<file path="config.mk">
export PLATFORM = asap7
export DESIGN_NAME = seq_add_rr_arbiter
export DESIGN_NICKNAME = d
export VERILOG_FILES = /design/src/rtl/seq_add_rr_arbiter.sv
export SDC_FILE = /design/constraint.sdc
export NUM_CORES = 1
export LEC_CHECK = 0
export ABC_AREA = 1
export BUFFER_PORTS_ARGS = -buffer_cell BUFx2_ASAP7_75t_R
export CORE_ASPECT_RATIO = 1.1
export CORE_MARGIN = 3
export CORE_UTILIZATION = 52
export CORNER = WC
export CTS_CLUSTER_DIAMETER = 10
export DETAILED_ROUTE_END_ITERATION = 8
export HOLD_SLACK_MARGIN = 15.0
export MAX_ROUTING_LAYER = M5
export PLACE_DENSITY = 0.8
export REMOVE_ABC_BUFFERS = 1
export SLEW_MARGIN = 40
export SYNTH_ARGS = -nofsm -noshare
export SYNTH_HDL_FRONTEND = slang
export SYNTH_SLANG_ARGS = --single-unit
</file>
<file path="constraint.sdc">
# times in ps, capacitances in fF
create_clock -name CLK -period 640 [get_ports CLK]
set_clock_uncertainty 10 [all_clocks]
set_input_delay 128 -clock CLK [delete_from_list [all_inputs] [get_ports CLK]]
set_output_delay 128 -clock CLK [all_outputs]
set_load 0.5 [all_outputs]
</file>
<file path="src/rtl/seq_add_rr_arbiter.sv">
// seq_add_rr_arbiter
// Round-robin arbiter that shares one registered add-constant stage
// (O0 = operand + INCR, mod 2^WIDTH) among NUM_REQ ready/valid requesters.
// At most one operand is accepted per cycle. The result is tagged with the
// index of the requester that won.
//
// Ports:
//   CLK            clock, all state on the rising edge
//   RESETN         asynchronous active-low reset
//   CE             clock enable; low freezes the arbiter and output register
//   I0             packed operands, requester i in [i*WIDTH +: WIDTH]
//   valid_data_in  per-requester operand valid
//   ready_data_in  per-requester accept, one-hot or zero (combinational)
//   O0             registered result
//   O0_tag         requester index that produced O0
//   valid_data_out O0/O0_tag valid
//   ready_data_out downstream accepts O0
//   O0_ovf         carry-out of the add (only with SEQ_ADD_ARB_OVF_EN)
//
// Optional feature macro: SEQ_ADD_ARB_OVF_EN adds the registered O0_ovf port.
module seq_add_rr_arbiter #(
    parameter int               NUM_REQ = 4,
    parameter int               WIDTH   = 8,
    parameter logic [WIDTH-1:0] INCR    = WIDTH'(1),
    parameter int               TAG_W   = $clog2(NUM_REQ)
) (
    input  logic                     CLK,
    input  logic                     RESETN,
    input  logic                     CE,
    input  logic [NUM_REQ*WIDTH-1:0] I0,
    input  logic [NUM_REQ-1:0]       valid_data_in,
    output logic [NUM_REQ-1:0]       ready_data_in,
    output logic [WIDTH-1:0]         O0,
    output logic [TAG_W-1:0]         O0_tag,
    output logic                     valid_data_out,
    input  logic                     ready_data_out
`ifdef SEQ_ADD_ARB_OVF_EN
    ,
    output logic                     O0_ovf
`endif
);

    logic               r_run;
    logic [TAG_W-1:0]   r_ptr;
    logic [WIDTH-1:0]   r_o0;
    logic [TAG_W-1:0]   r_tag;
    logic               r_valid;

    logic               w_can_accept;
    logic               w_gnt_any;
    logic [TAG_W-1:0]   w_gnt_idx;
    logic [TAG_W-1:0]   w_next_ptr;
    logic [NUM_REQ-1:0] w_gnt_oh;
    logic [WIDTH-1:0]   w_opnd;
    logic [WIDTH:0]     w_sum;
    int                 w_idx;

    // r_run is a one-stage release synchroniser: it rises on the first edge
    // after RESETN deasserts, so the earliest grant lands on the second edge.
    assign w_can_accept = r_run & CE & (~r_valid | ready_data_out);

    // Search valid requesters starting at the priority pointer, wrapping.
    always_comb begin
        w_gnt_any = 1'b0;
        w_gnt_idx = '0;
        w_gnt_oh  = '0;
        w_opnd    = '0;
        w_idx     = 0;
        for (int k = 0; k < NUM_REQ; k++) begin
            w_idx = int'(r_ptr) + k;
            if (w_idx >= NUM_REQ) begin
                w_idx = w_idx - NUM_REQ;
            end
            if (!w_gnt_any && valid_data_in[w_idx]) begin
                w_gnt_any       = 1'b1;
                w_gnt_idx       = TAG_W'(w_idx);
                w_gnt_oh[w_idx] = 1'b1;
                w_opnd          = I0[w_idx*WIDTH +: WIDTH];
            end
        end
        if (!w_can_accept) begin
            w_gnt_any = 1'b0;
            w_gnt_oh  = '0;
        end
    end

    assign w_next_ptr    = (w_gnt_idx == TAG_W'(NUM_REQ - 1)) ? '0 : w_gnt_idx + TAG_W'(1);
    assign w_sum         = {1'b0, w_opnd} + {1'b0, INCR};
    assign ready_data_in = w_gnt_oh;

    always_ff @(posedge CLK or negedge RESETN) begin
        if (!RESETN) begin
            r_run   <= 1'b0;
            r_ptr   <= '0;
            r_o0    <= '0;
            r_tag   <= '0;
            r_valid <= 1'b0;
        end else begin
            r_run <= 1'b1;
            if (w_gnt_any) begin
                // Covers simultaneous drain and accept: overwrite, stay valid.
                r_o0    <= w_sum[WIDTH-1:0];
                r_tag   <= w_gnt_idx;
                r_valid <= 1'b1;
                r_ptr   <= w_next_ptr;
            end else if (CE && r_valid && ready_data_out) begin
                r_valid <= 1'b0;
            end
        end
    end

    assign O0             = r_o0;
    assign O0_tag         = r_tag;
    assign valid_data_out = r_valid;

`ifdef SEQ_ADD_ARB_OVF_EN
    logic r_ovf;

    always_ff @(posedge CLK or negedge RESETN) begin
        if (!RESETN) begin
            r_ovf <= 1'b0;
        end else if (w_gnt_any) begin
            r_ovf <= w_sum[WIDTH];
        end
    end

    assign O0_ovf = r_ovf;
`else
    logic w_unused_carry;
    assign w_unused_carry = w_sum[WIDTH];
`endif

endmodule

</file>
==> results.md, run 1 <==
* Result of the run: finished, violations left
* Failing checks: setup timing
* RD Place Congestion at ~0.56
* M4 GRT Util at 0.0224
* Pin count of the biggest net entering global routing at 33
* Most Used Layer, Global Route: M2
* CTS clock-pin slew for the worst setup and hold paths at between 40 and 50 ps
* DRC Markers at 0
* Top cells by area, synth: DFFASRHQNx1_ASAP7_75t_R (14%), NAND2x1_ASAP7_75t_R (14%), OAI21x1_ASAP7_75t_R (12%)
* Critical Path Start Type: flop
* Later-pin clock latency in the skew report at about 66 ps
* Global-route usage over all layers at 0.0635
* Clock Tree Buf Depth at 2
* Count of H-tree levels built during CTS at 1
* Num Clock Sinks at 14
* Proportion of layout cells with a drive suffix above 1 at 0.377
* Required @ worst endpoint at around 500 ps
* Worst stage delay on the critical path at between 100 and 150 ps
* Hold Fails Final Rpt at 0
* Total number of yosys warnings at 1
* First-pass detailed-route iteration total at 2
* Family with the most delay on the worst path: simple AND/OR/NAND/NOR gates
* Crit path max-delay cell type: DFFASRHQNx1_ASAP7_75t_R
* Commonest non-fill, non-tap cells in the layout: BUFx2_ASAP7_75t_R (84), NAND2x1_ASAP7_75t_R (51), OAI21x1_ASAP7_75t_R (37)
* Number of flip-flops and latches in the synthesized netlist at 14
* RSZ-0062 raised after global routing: yes
* Tightest slew margin relative to the limit at 0.628
* Detailed Route Iter0 Violations at 67
* Number of nets in the layout at 471
* Via total after detailed routing at 3022
* Post-placement worst setup slack at between 3 and 4 ps
* Sequence of cells on the critical path: INVx3, NAND2x2, AOI21x1, NOR2x2, INVx1, NOR2x2, AO21x1, OR3x1, INVx1, AND2x2, BUFx3
* Placement Cell Area at between 40 and 50 sq um
* Type of the most critical hold path: in2async
* Max_cap viols at 0
* Area delta synth->final at 24.7%
* Utilization after layout at 0.693
* Peak clock frequency supported by timing at 1.44 GHz
* Synthesized netlist cell count at ~330
* Io pins at 55
* Die Wd at 14.1 microns
* Filler-free cell count of the finished design at roughly 490
* CP endpoint kind: output pin
* Slew of the pin with the lowest slew margin at between 100 and 150 ps
* Total power after layout at about 0.48 mW
* Routed length per instance at between 1.5 and 2 microns
* Post-route clock period utilization at 1.08
* Aggregate negative setup slack at -229 ps
* Summed area of non-filler cells in the final layout at between 40 and 50 sq um
* Std-Cell Rows at 31
* Routed via count divided by cell count at 6.14
* PnR worst setup slack at -53.6 ps
* Count of fill cells added during filler insertion at ~370
* Number of unique standard cell types used by synthesis at 31
* Inserted Clock Buffers at 3
* Arrival time at the worst endpoint at about 560 ps
* Antenna-violating nets left at 0
* Count of final max-slew check failures at 0
* Max rail drop VDD at 3.71 mV
* Final setup violation count at 7
* Die area at around 210 sq um
* Root Buffer Master: BUFx2_ASAP7_75t_R
* Start-to-end type of the worst setup path: reg2out
* Clock tree from TritonCTS: built
* Number of placed cells counting well taps at around 480
* Total standard cell area after synthesis at about 37 sq um
* GRT M3 Usage at 0.0877
* Port bufs at 54
* Most common cell after layout, fill and taps aside: BUFx2_ASAP7_75t_R
* Core area at ~67 sq um
* Total half-perimeter wirelength after legalization and detailed placement at approximately 700 microns
* Pwr Density at 10400 nW/um^2
* Final min period at approximately 690 ps
* GR M2 Demand/Resource at 0.112
* Maximum fanout encountered on the critical timing path at 7
* Buf+Inv Stages, Crit Path at 4
* WL final at about 840 microns
* Die height at roughly 15 microns
* Via count of the first global-routing pass at 2906
* Number of hold buffers added after cts at 0
* P_leak at around 460 nW
* Starting utilization of the core area at 0.556
* Number of diodes added for antenna fixing at 0
* Overflow after GRT at 0
* Portion of synthesized cell area occupied by the leading cell type at 0.143
* First-pass GRT wire length at between 1000 and 1500 microns
* Sequential-to-total area share from yosys stat at 0.143
* Post-synth top area cell: DFFASRHQNx1_ASAP7_75t_R
* Worst Hold Margin at approximately 52 ps
* Average footprint of a synthesized cell at 0.111 sq um
[state kept, by name (all words and copies together), names as in the netlist]
| name | count |
|---|---|
| O0_tag | 2 |
| r_run | 1 |
| O0 | 8 |
| valid_data_out | 1 |
| r_ptr | 2 |
[logic make-up after synthesis]
logic type                Yosys count  synth area share
AOI/OAI and AO/OA                 110             0.320
xor gates and xnor gates            6            0.0271
buffers and inverters              45            0.0792
DFF                                14             0.143
other                               1           0.00118
and+or+nand+nor                   158             0.430
[final cells by class]
type	count	area, sq um	share of cell area
timing repair buffer	99	7.71	0.166
sequential	14	5.31	0.114
tap	62	1.81	0.0390
clock buffer	4	0.394	0.00849
multi-input combinational	274	29.3	0.633
inverter	24	1.15	0.0248
tie	15	0.656	0.0141
[synth_stat cells, drive strengths merged]
cell and count:
XNOR2 3, AO221 1, AO21 34, OAI21 37, XOR2 3, AOI21 31
NAND2 61, AND3 2, AO32 1, OR3 1, NOR3 1, INV 24
AND4 1, OA21 4, BUF 21, AND2 32, TIEHI 1, OAI22 2
NAND3 22, NOR2 38, DFFASRHQN 14
[power breakdown]
| group | leakage, nW | internal [mW] | switching, mW |
|---|---|---|---|
| Combinational | 425 | 0.181 | 0.248 |
| Sequential | 32.3 | 0.0319 | 0.00623 |
| Clock | 6.13 | 0.00785 | 0.00687 |
[worst paths after layout]
kind / endpoint / startpoint / slack, ps / cells past startpoint
max reg2reg: O0[7] / r_ptr[0] / -19 / 14
min in group CLK: O0[4] / O0[4] / 72 / 1
max in group asynchronous: O0[7] / RESETN / 534 / 1
min reg2reg: O0[4] / O0[4] / 72 / 1
min: O0[0] / RESETN / 52 / 1
max: ready_data_in[1] / r_ptr[0] / -54 / 11
[metal layers]
layer / part of all wire / vias up / wire length [microns]
M1: - / 1271 / -
M2: 0.37 / 1578 / 312
M3: 0.45 / 151 / 377
M4: 0.13 / 22 / 111
M5: 0.051 / 0 / 43
M6: 0 / 0 / 0
M7: 0 / - / 0
[repair_timing]
action                     4_1_cts  5_1_grt
setup endpoints to repair        5       10
setup buffers                   12        1
pin swaps                       15        2
hold endpoints to repair         0        0
gates resized for setup         19        8
No activity file was read; power rests on OpenSTA's default activity.
==> inputs of run 2 (changes only) <==
--- a/config.mk
+++ b/config.mk
@@ -15,7 +15,7 @@
 export DETAILED_ROUTE_END_ITERATION = 8
 export HOLD_SLACK_MARGIN = 15.0
 export MAX_ROUTING_LAYER = M5
-export PLACE_DENSITY = 0.8
+export PLACE_DENSITY = 0.87
 export REMOVE_ABC_BUFFERS = 1
 export SLEW_MARGIN = 40
 export SYNTH_ARGS = -nofsm -noshare
==> run 2 against run 1 <==
  * Utilization is 3.2 points higher
  * Clock-buffer cell count unchanged
  * Sequential share of layout area down 0.50 points
  * Non-clock buffer count increased by 12
  * Maximum frequency grew 0.89%
  * The flow still finishes with violations (setup timing)
  * Hold slack better by 4.8 ps
  * Flip-flop and latch count stayed put
  * Setup slack gained 6.1 ps
  * Critical path depth rose by 1
  * Critical path type unchanged
  * Cell count up 2.4%
==> results.md, run 2 (same netlist as run 1, synthesis figures left out) <==
* Die Wd at 14.1 microns (unchanged)
* GRT M3 Usage at 0.105 (+0.0176)
* Number of flip-flops under the largest register name at 8 (unchanged)
* Clock tree from TritonCTS: built
* Final min period at 687 ps (-6.10 ps)
* Family with the most delay on the worst path: buffers and inverters
* Count of final max-slew check failures at 0 (unchanged)
* Start-to-end type of the worst setup path: reg2out
* Peak clock frequency supported by timing at 1.45 GHz (+0.89%)
* Area delta synth->final at 30.5%
* CP endpoint kind: output pin
* Io pins at 55 (unchanged)
* Number of nets in the layout at 483 (+2.5%)
* DRC Markers at 0 (unchanged)
* Commonest non-fill, non-tap cells in the layout: BUFx2_ASAP7_75t_R (87), NAND2x1_ASAP7_75t_R (53), OAI21x1_ASAP7_75t_R (37)
* Std-Cell Rows at 31 (unchanged)
* Type of the most critical hold path: in2async
* Via total after detailed routing at 3191 (+5.6%)
* Buf+Inv Stages, Crit Path at 5 (+1)
* Core area at 66.9 sq um (unchanged)
* Arrival time at the worst endpoint at 549 ps (-6 ps)
* CTS clock-pin slew for the worst setup and hold paths at 41 ps (-4 ps)
* PnR worst setup slack at -47.5 ps (+6.10 ps)
* Pin count of the biggest net entering global routing at 25 (-24%)
* RSZ-0062 raised after global routing: yes
* GR M2 Demand/Resource at 0.108 (-0.00340)
* Tightest slew margin relative to the limit at 0.620 (-0.00788)
* Later-pin clock latency in the skew report at 63 ps (-3 ps)
* Total half-perimeter wirelength after legalization and detailed placement at 731 microns (+4.5%)
* Critical Path Start Type: flop
* Sequence of cells on the critical path: INVx3, BUFx2, NAND2x1, NAND2x1, NAND2x1, AOI21x1, INVx1, OA21x2, INVx4, NOR2x2, AND2x2, BUFx3
* Number of hold buffers added after cts at 0 (unchanged)
* Die height at 14.9 microns (unchanged)
* Post-route clock period utilization at 1.07 (-0.00953)
* Root Buffer Master: BUFx2_ASAP7_75t_R
* Global-route usage over all layers at 0.0681 (+0.00467)
* Sequential cell area in the final layout at 5.31 sq um (unchanged)
* Worst stage delay on the critical path at 121 ps (-14 ps)
* Max_cap viols at 0 (unchanged)
* Failing checks: setup timing
* Hold Fails Final Rpt at 0 (unchanged)
* First-pass detailed-route iteration total at 2 (unchanged)
* Result of the run: finished, violations left
* Die area at 209 sq um (unchanged)
* Num Clock Sinks at 14 (unchanged)
* First-pass GRT wire length at 1480 microns (+5.6%)
* Overflow after GRT at 0 (unchanged)
* Antenna-violating nets left at 0 (unchanged)
* Detailed Route Iter0 Violations at 43 (-36%)
* Final setup violation count at 6 (-1)
* Area of the multi-input gates at 29.7 sq um (+1.1%)
* Count of H-tree levels built during CTS at 1 (unchanged)
* Routed length per instance at 1.91 microns (+11%)
* WL final at 963 microns (+14%)
* Most common cell after layout, fill and taps aside: BUFx2_ASAP7_75t_R
* Proportion of layout cells with a drive suffix above 1 at 0.403 (+0.0260)
* Crit path max-delay cell type: DFFASRHQNx1_ASAP7_75t_R
* Port bufs at 54 (unchanged)
* RD Place Congestion at 0.578 (+2.7%)
* Required @ worst endpoint at 502 ps (about the same)
* Via count of the first global-routing pass at 3006 (+3.4%)
* Worst Hold Margin at 56.5 ps (+4.82 ps)
* Routed via count divided by cell count at 6.33 (+3.1%)
* Inserted Clock Buffers at 3 (unchanged)
* Count of fill cells added during filler insertion at 325 (-11%)
* Maximum fanout encountered on the critical timing path at 7 (unchanged)
* Slew of the pin with the lowest slew margin at 122 ps (+2.52 ps)
* Clock Tree Buf Depth at 2 (unchanged)
* Number of diodes added for antenna fixing at 0 (unchanged)
* M4 GRT Util at 0.0264 (+0.00399)
* Starting utilization of the core area at 0.556 (unchanged)
* Cell with the most instances on the worst path: NAND2x1_ASAP7_75t_R
* Most Used Layer, Global Route: M2
## run 2: cell count changes in the layout (fill, tap and decap cells not counted), sizes merged
cell and delta:
BUF +12
## run 2: path summary, 6_finish.rpt
path	from	to	slack, ps	depth (start not counted)
setup / recovery	r_ptr[0]	ready_data_in[1]	-47	12
hold / removal	RESETN	O0[7]	56	1
setup reg to reg	r_ptr[1]	O0[5]	-10	15
hold reg to reg	O0[4]	O0[4]	73	1
max in group asynchronous	RESETN	O0[1]	533	1
min in group CLK	O0[4]	O0[4]	73	1
## run 2: metal layers
layer  part of all wire  routed length, microns
M2                 0.33                     314
M3                 0.51                     490
M6                    0                       0
M7                    0                       0
M5                0.038                      37
M4                 0.13                     121
## run 2: what timing repair did
action                     CTS  global route
setup endpoints to repair    5            10
cloned                       1             1
hold endpoints to repair     0             0
pin swaps                   23            14
resized for setup           22            17
setup buffers               18            10
## run 2: cell type report
| type | instances | share of cell area |
|---|---|---|
| Sequential cell | 14 | 0.109 |
| Timing Repair Buffer | 111 | 0.196 |
| Tap cell | 62 | 0.0373 |
| Tie cell | 15 | 0.0135 |
| Clock buffer | 4 | 0.00812 |
| Multi-Input combinational cell | 274 | 0.612 |
| Inverter | 24 | 0.0240 |
## run 2: stage by stage
| stage | std cells | setup WS, ps | utilization | TNS (ps) | cell area, sq um |
|---|---|---|---|---|---|
| final | 504 | -47.5 | 0.725 | -175 | 48.5 |
| after global routing | 504 | -68.7 | 0.725 | -320 | 48.5 |
| after CTS | 493 | -34.0 | 0.702 | -121 | 47.0 |
| after detailed placement | 472 | 1.89 | 0.659 | 0 | 44.1 |
| after global placement | 472 | 18.3 | 0.659 | 0 | 44.1 |
| after floorplan | 327 | -585 | - | -8672 | 36.0 |
Power of run 2 is not shown: default switching activity piles up to over one toggle a cycle in this logic, so the estimate is an artifact.
==> inputs of run 3 (changes only) <==
--- a/config.mk
+++ b/config.mk
@@ -5,17 +5,16 @@
 export SDC_FILE = /design/constraint.sdc
 export NUM_CORES = 1
 export LEC_CHECK = 0
-export ABC_AREA = 1
 export BUFFER_PORTS_ARGS = -buffer_cell BUFx2_ASAP7_75t_R
 export CORE_ASPECT_RATIO = 1.1
 export CORE_MARGIN = 3
-export CORE_UTILIZATION = 52
+export CORE_UTILIZATION = 51
 export CORNER = WC
 export CTS_CLUSTER_DIAMETER = 10
 export DETAILED_ROUTE_END_ITERATION = 8
 export HOLD_SLACK_MARGIN = 15.0
 export MAX_ROUTING_LAYER = M5
-export PLACE_DENSITY = 0.87
+export PLACE_DENSITY = 0.86
 export REMOVE_ABC_BUFFERS = 1
 export SLEW_MARGIN = 40
 export SYNTH_ARGS = -nofsm -noshare
==> run 3 against run 2 <==
  * The flow now finishes without violations
  * Setup slack improved by 52 ps
  * Utilization shrank 7.8 points
  * Global-route usage down 0.53 points
  * Critical endpoint is now O0[7]
  * Critical path depth down 3
  * Area after synthesis down 12%
  * Flip-flop and latch count did not move
  * Via count is 3.0% lower
  * First-iteration DRC count up 91%
==> results.md, run 3 <==
* Count of final max-slew check failures at 0 (unchanged)
* Number of flip-flops and latches in the synthesized netlist at 14 (unchanged)
* Die Wd at 13.6 microns (-3.0%)
* Number of diodes added for antenna fixing at 0 (unchanged)
* Max rail drop VDD at roughly 2 mV
* Via count of the first global-routing pass at 2772 (-7.8%)
* Result of the run: complete, no violations
* Total standard cell area after synthesis at 32.7 sq um (-12%)
* Inserted Clock Buffers at 3 (unchanged)
* Final setup violation count at 0 (-6)
* Antenna-violating nets left at 0 (unchanged)
* Routed via count divided by cell count at 7.26 (+15%)
* Tightest slew margin relative to the limit at 0.637 (+0.0170)
* End of the worst register-to-register path: O0[7]
* CP endpoint kind: flop
* Peak clock frequency supported by timing at 1.57 GHz (+8.3%)
* Pin count of the biggest net entering global routing at 48 (+92%)
* WL final at 836 microns (-13%)
* Number of flip-flops under the largest register name at 8 (unchanged)
* Later-pin clock latency in the skew report at 63 ps (about the same)
* Clock tree from TritonCTS: built
* Slew of the pin with the lowest slew margin at 116 ps (-5.45 ps)
* Root Buffer Master: BUFx2_ASAP7_75t_R
* Worst reg-to-reg path cell count at 9 (-6)
* Cell with the most instances on the worst path: OR4x1_ASAP7_75t_R
* Count of H-tree levels built during CTS at 1 (unchanged)
* Portion of synthesized cell area occupied by the leading cell type at 0.162 (+0.0195)
* Maximum fanout encountered on the critical timing path at 12 (+5)
* Max_cap viols at 0 (unchanged)
* Crit path max-delay cell type: DFFASRHQNx1_ASAP7_75t_R
* Overflow after GRT at 0 (unchanged)
* Post-route clock period utilization at 0.992 (-0.0820)
* Core area at 61.2 sq um (-8.5%)
* Top-count cell post-synth: OA211x2_ASAP7_75t_R
* Commonest cells post-synth: OA211x2_ASAP7_75t_R (30), AND2x2_ASAP7_75t_R (29), INVx1_ASAP7_75t_R (29), NAND2x1_ASAP7_75t_R (25), AO21x1_ASAP7_75t_R (17)
* Type of the most critical hold path: in2async
* Reg-to-reg startpoint: r_ptr[0]
* RD Place Congestion at 0.566 (-2.0%)
* Total number of yosys warnings at 1 (unchanged)
* Average footprint of a synthesized cell at 0.111 sq um (-0.36%)
* Std-Cell Rows at 30 (-3.2%)
* Primary flip-flop cell chosen by synthesis mapping: DFFASRHQNx1_ASAP7_75t_R
* Commonest non-fill, non-tap cells in the layout: BUFx2_ASAP7_75t_R (68), OA211x2_ASAP7_75t_R (30), AND2x2_ASAP7_75t_R (29)
* Die height at 14.4 microns (-3.1%)
* Sequence of cells on the critical path: BUFx6f, BUFx3, OR4x1, OR3x1, AO32x1, AO33x2, OR4x1, XOR2x2, AO21x2
* Num Clock Sinks at 14 (unchanged)
* Post-synth top area cell: DFFASRHQNx1_ASAP7_75t_R
* Hold Fails Final Rpt at 0 (unchanged)
* DRC Markers at 0 (unchanged)
* Final min period at 635 ps (-52.5 ps)
* Starting utilization of the core area at 0.534 (-0.0215)
* Start-to-end type of the worst setup path: reg2reg
* First-pass detailed-route iteration total at 6 (+4)
* Detailed Route Iter0 Violations at 82 (+91%)
* Via total after detailed routing at 3094 (-3.0%)
* Number of nets in the layout at 407 (-16%)
* Proportion of layout cells with a drive suffix above 1 at 0.503 (+0.100)
* FF-to-FF setup slack at 5 ps (+15 ps)
* Critical Path Start Type: flop
* Pwr Density at about 7100 nW/um^2
* First-pass GRT wire length at 1300 microns (-12%)
* Top cells by area, synth: DFFASRHQNx1_ASAP7_75t_R (16%), OA211x2_ASAP7_75t_R (11%), AND2x2_ASAP7_75t_R (7.8%)
* FFs w/ async S/R, synth at 1.00 (unchanged)
* Worst Hold Margin at 53.8 ps (-2.70 ps)
* Io pins at 55 (unchanged)
* CTS clock-pin slew for the worst setup and hold paths at 39 ps (-2 ps)
* Synthesized netlist cell count at 295 (-12%)
* Sequential-to-total area share from yosys stat at 0.162 (+0.0195)
* Port bufs at 54 (unchanged)
* Number of unique standard cell types used by synthesis at 35 (+13%)
* Most common cell after layout, fill and taps aside: BUFx2_ASAP7_75t_R
* Global-route usage over all layers at 0.0628 (-0.00533)
* Number of hold buffers added after cts at 0 (unchanged)
* Routed length per instance at 1.96 microns (+2.7%)
* Area delta synth->final at 21.0%
* Die area at 196 sq um (-6.1%)
* Total half-perimeter wirelength after legalization and detailed placement at 681 microns (-6.9%)
* Required @ worst endpoint at 666 ps (+164 ps)
* Total power after layout at around 0.28 mW
* Clock Tree Buf Depth at 2 (unchanged)
* Arrival time at the worst endpoint at 661 ps (+112 ps)
* P_leak at about 420 nW
* Worst stage delay on the critical path at 98 ps (-23 ps)
run 3: worst max-delay path by stage:
stage                          start  endpoint  slack [ps]
finish                      r_ptr[0]     O0[7]           5
global route                r_ptr[0]     O0[7]          -2
CTS                         r_ptr[0]     O0[7]         0.7
detailed placement  valid_data_in[2]     O0[7]          -9
global placement    valid_data_in[2]     O0[7]         0.5
floorplan                   r_ptr[0]     O0[7]        -414
run 3: final cells by class:
cell class,count,area [sq um]
repair buffers,76,6.18
multi-input cells,226,23.9
flip-flops and latches,14,5.31
inverters,31,1.40
tie cells,15,0.656
clock buffers,4,0.394
well taps,60,1.75
fillers,332,21.6
run 3: power by group:
group | leakage [nW] | internal (mW) | switching (mW)
Combinational | 382 | 0.127 | 0.102
Sequential | 33.5 | 0.0313 | 0.00410
Clock | 6.13 | 0.00784 | 0.00649
Total | 422 | 0.166 | 0.113
run 3: stage by stage:
step | TNS (ps) | utilization | instance area, sq um | cells | setup slack [ps]
2_1_floorplan | -4149 | - | 31.2 | 286 | -414
3_3_place_gp | 0 | 0.629 | 38.5 | 416 | 0.542
3_5_place_dp | -8.89 | 0.629 | 38.5 | 416 | -8.89
4_1_cts | 0 | 0.637 | 39.0 | 421 | 0.669
5_1_grt | -1.61 | 0.647 | 39.6 | 426 | -1.61
6_report | 0 | 0.647 | 39.6 | 426 | 5.03
run 3: repair_timing:
action	4_1_cts	5_1_grt
setup buffers	1	2
endpoints found under the setup margin	1	4
resized for setup	0	7
hold endpoints to repair	0	0
cloned	0	3
run 3: critical path, delay by kind of cell (launching register included):
kind / cells / cell delay, ps
simple gates: 3 / 194
compound gates: 3 / 168
flops: 1 / 98
buf+inv: 2 / 82
xor+xnor: 1 / 52
run 3: cells by family after synthesis:
family,synth area share
other,0.00134
AOI/OAI and AO/OA,0.399
DFF,0.162
and+or+nand+nor,0.296
buffers and inverters,0.107
xor gates and xnor gates,0.0343
run 3: metal layers:
layer	routed length, microns	track usage
M2	273	0.0944
M3	413	0.101
M4	99	0.0195
M5	49	0.0188
M6	0	-
M7	0	-
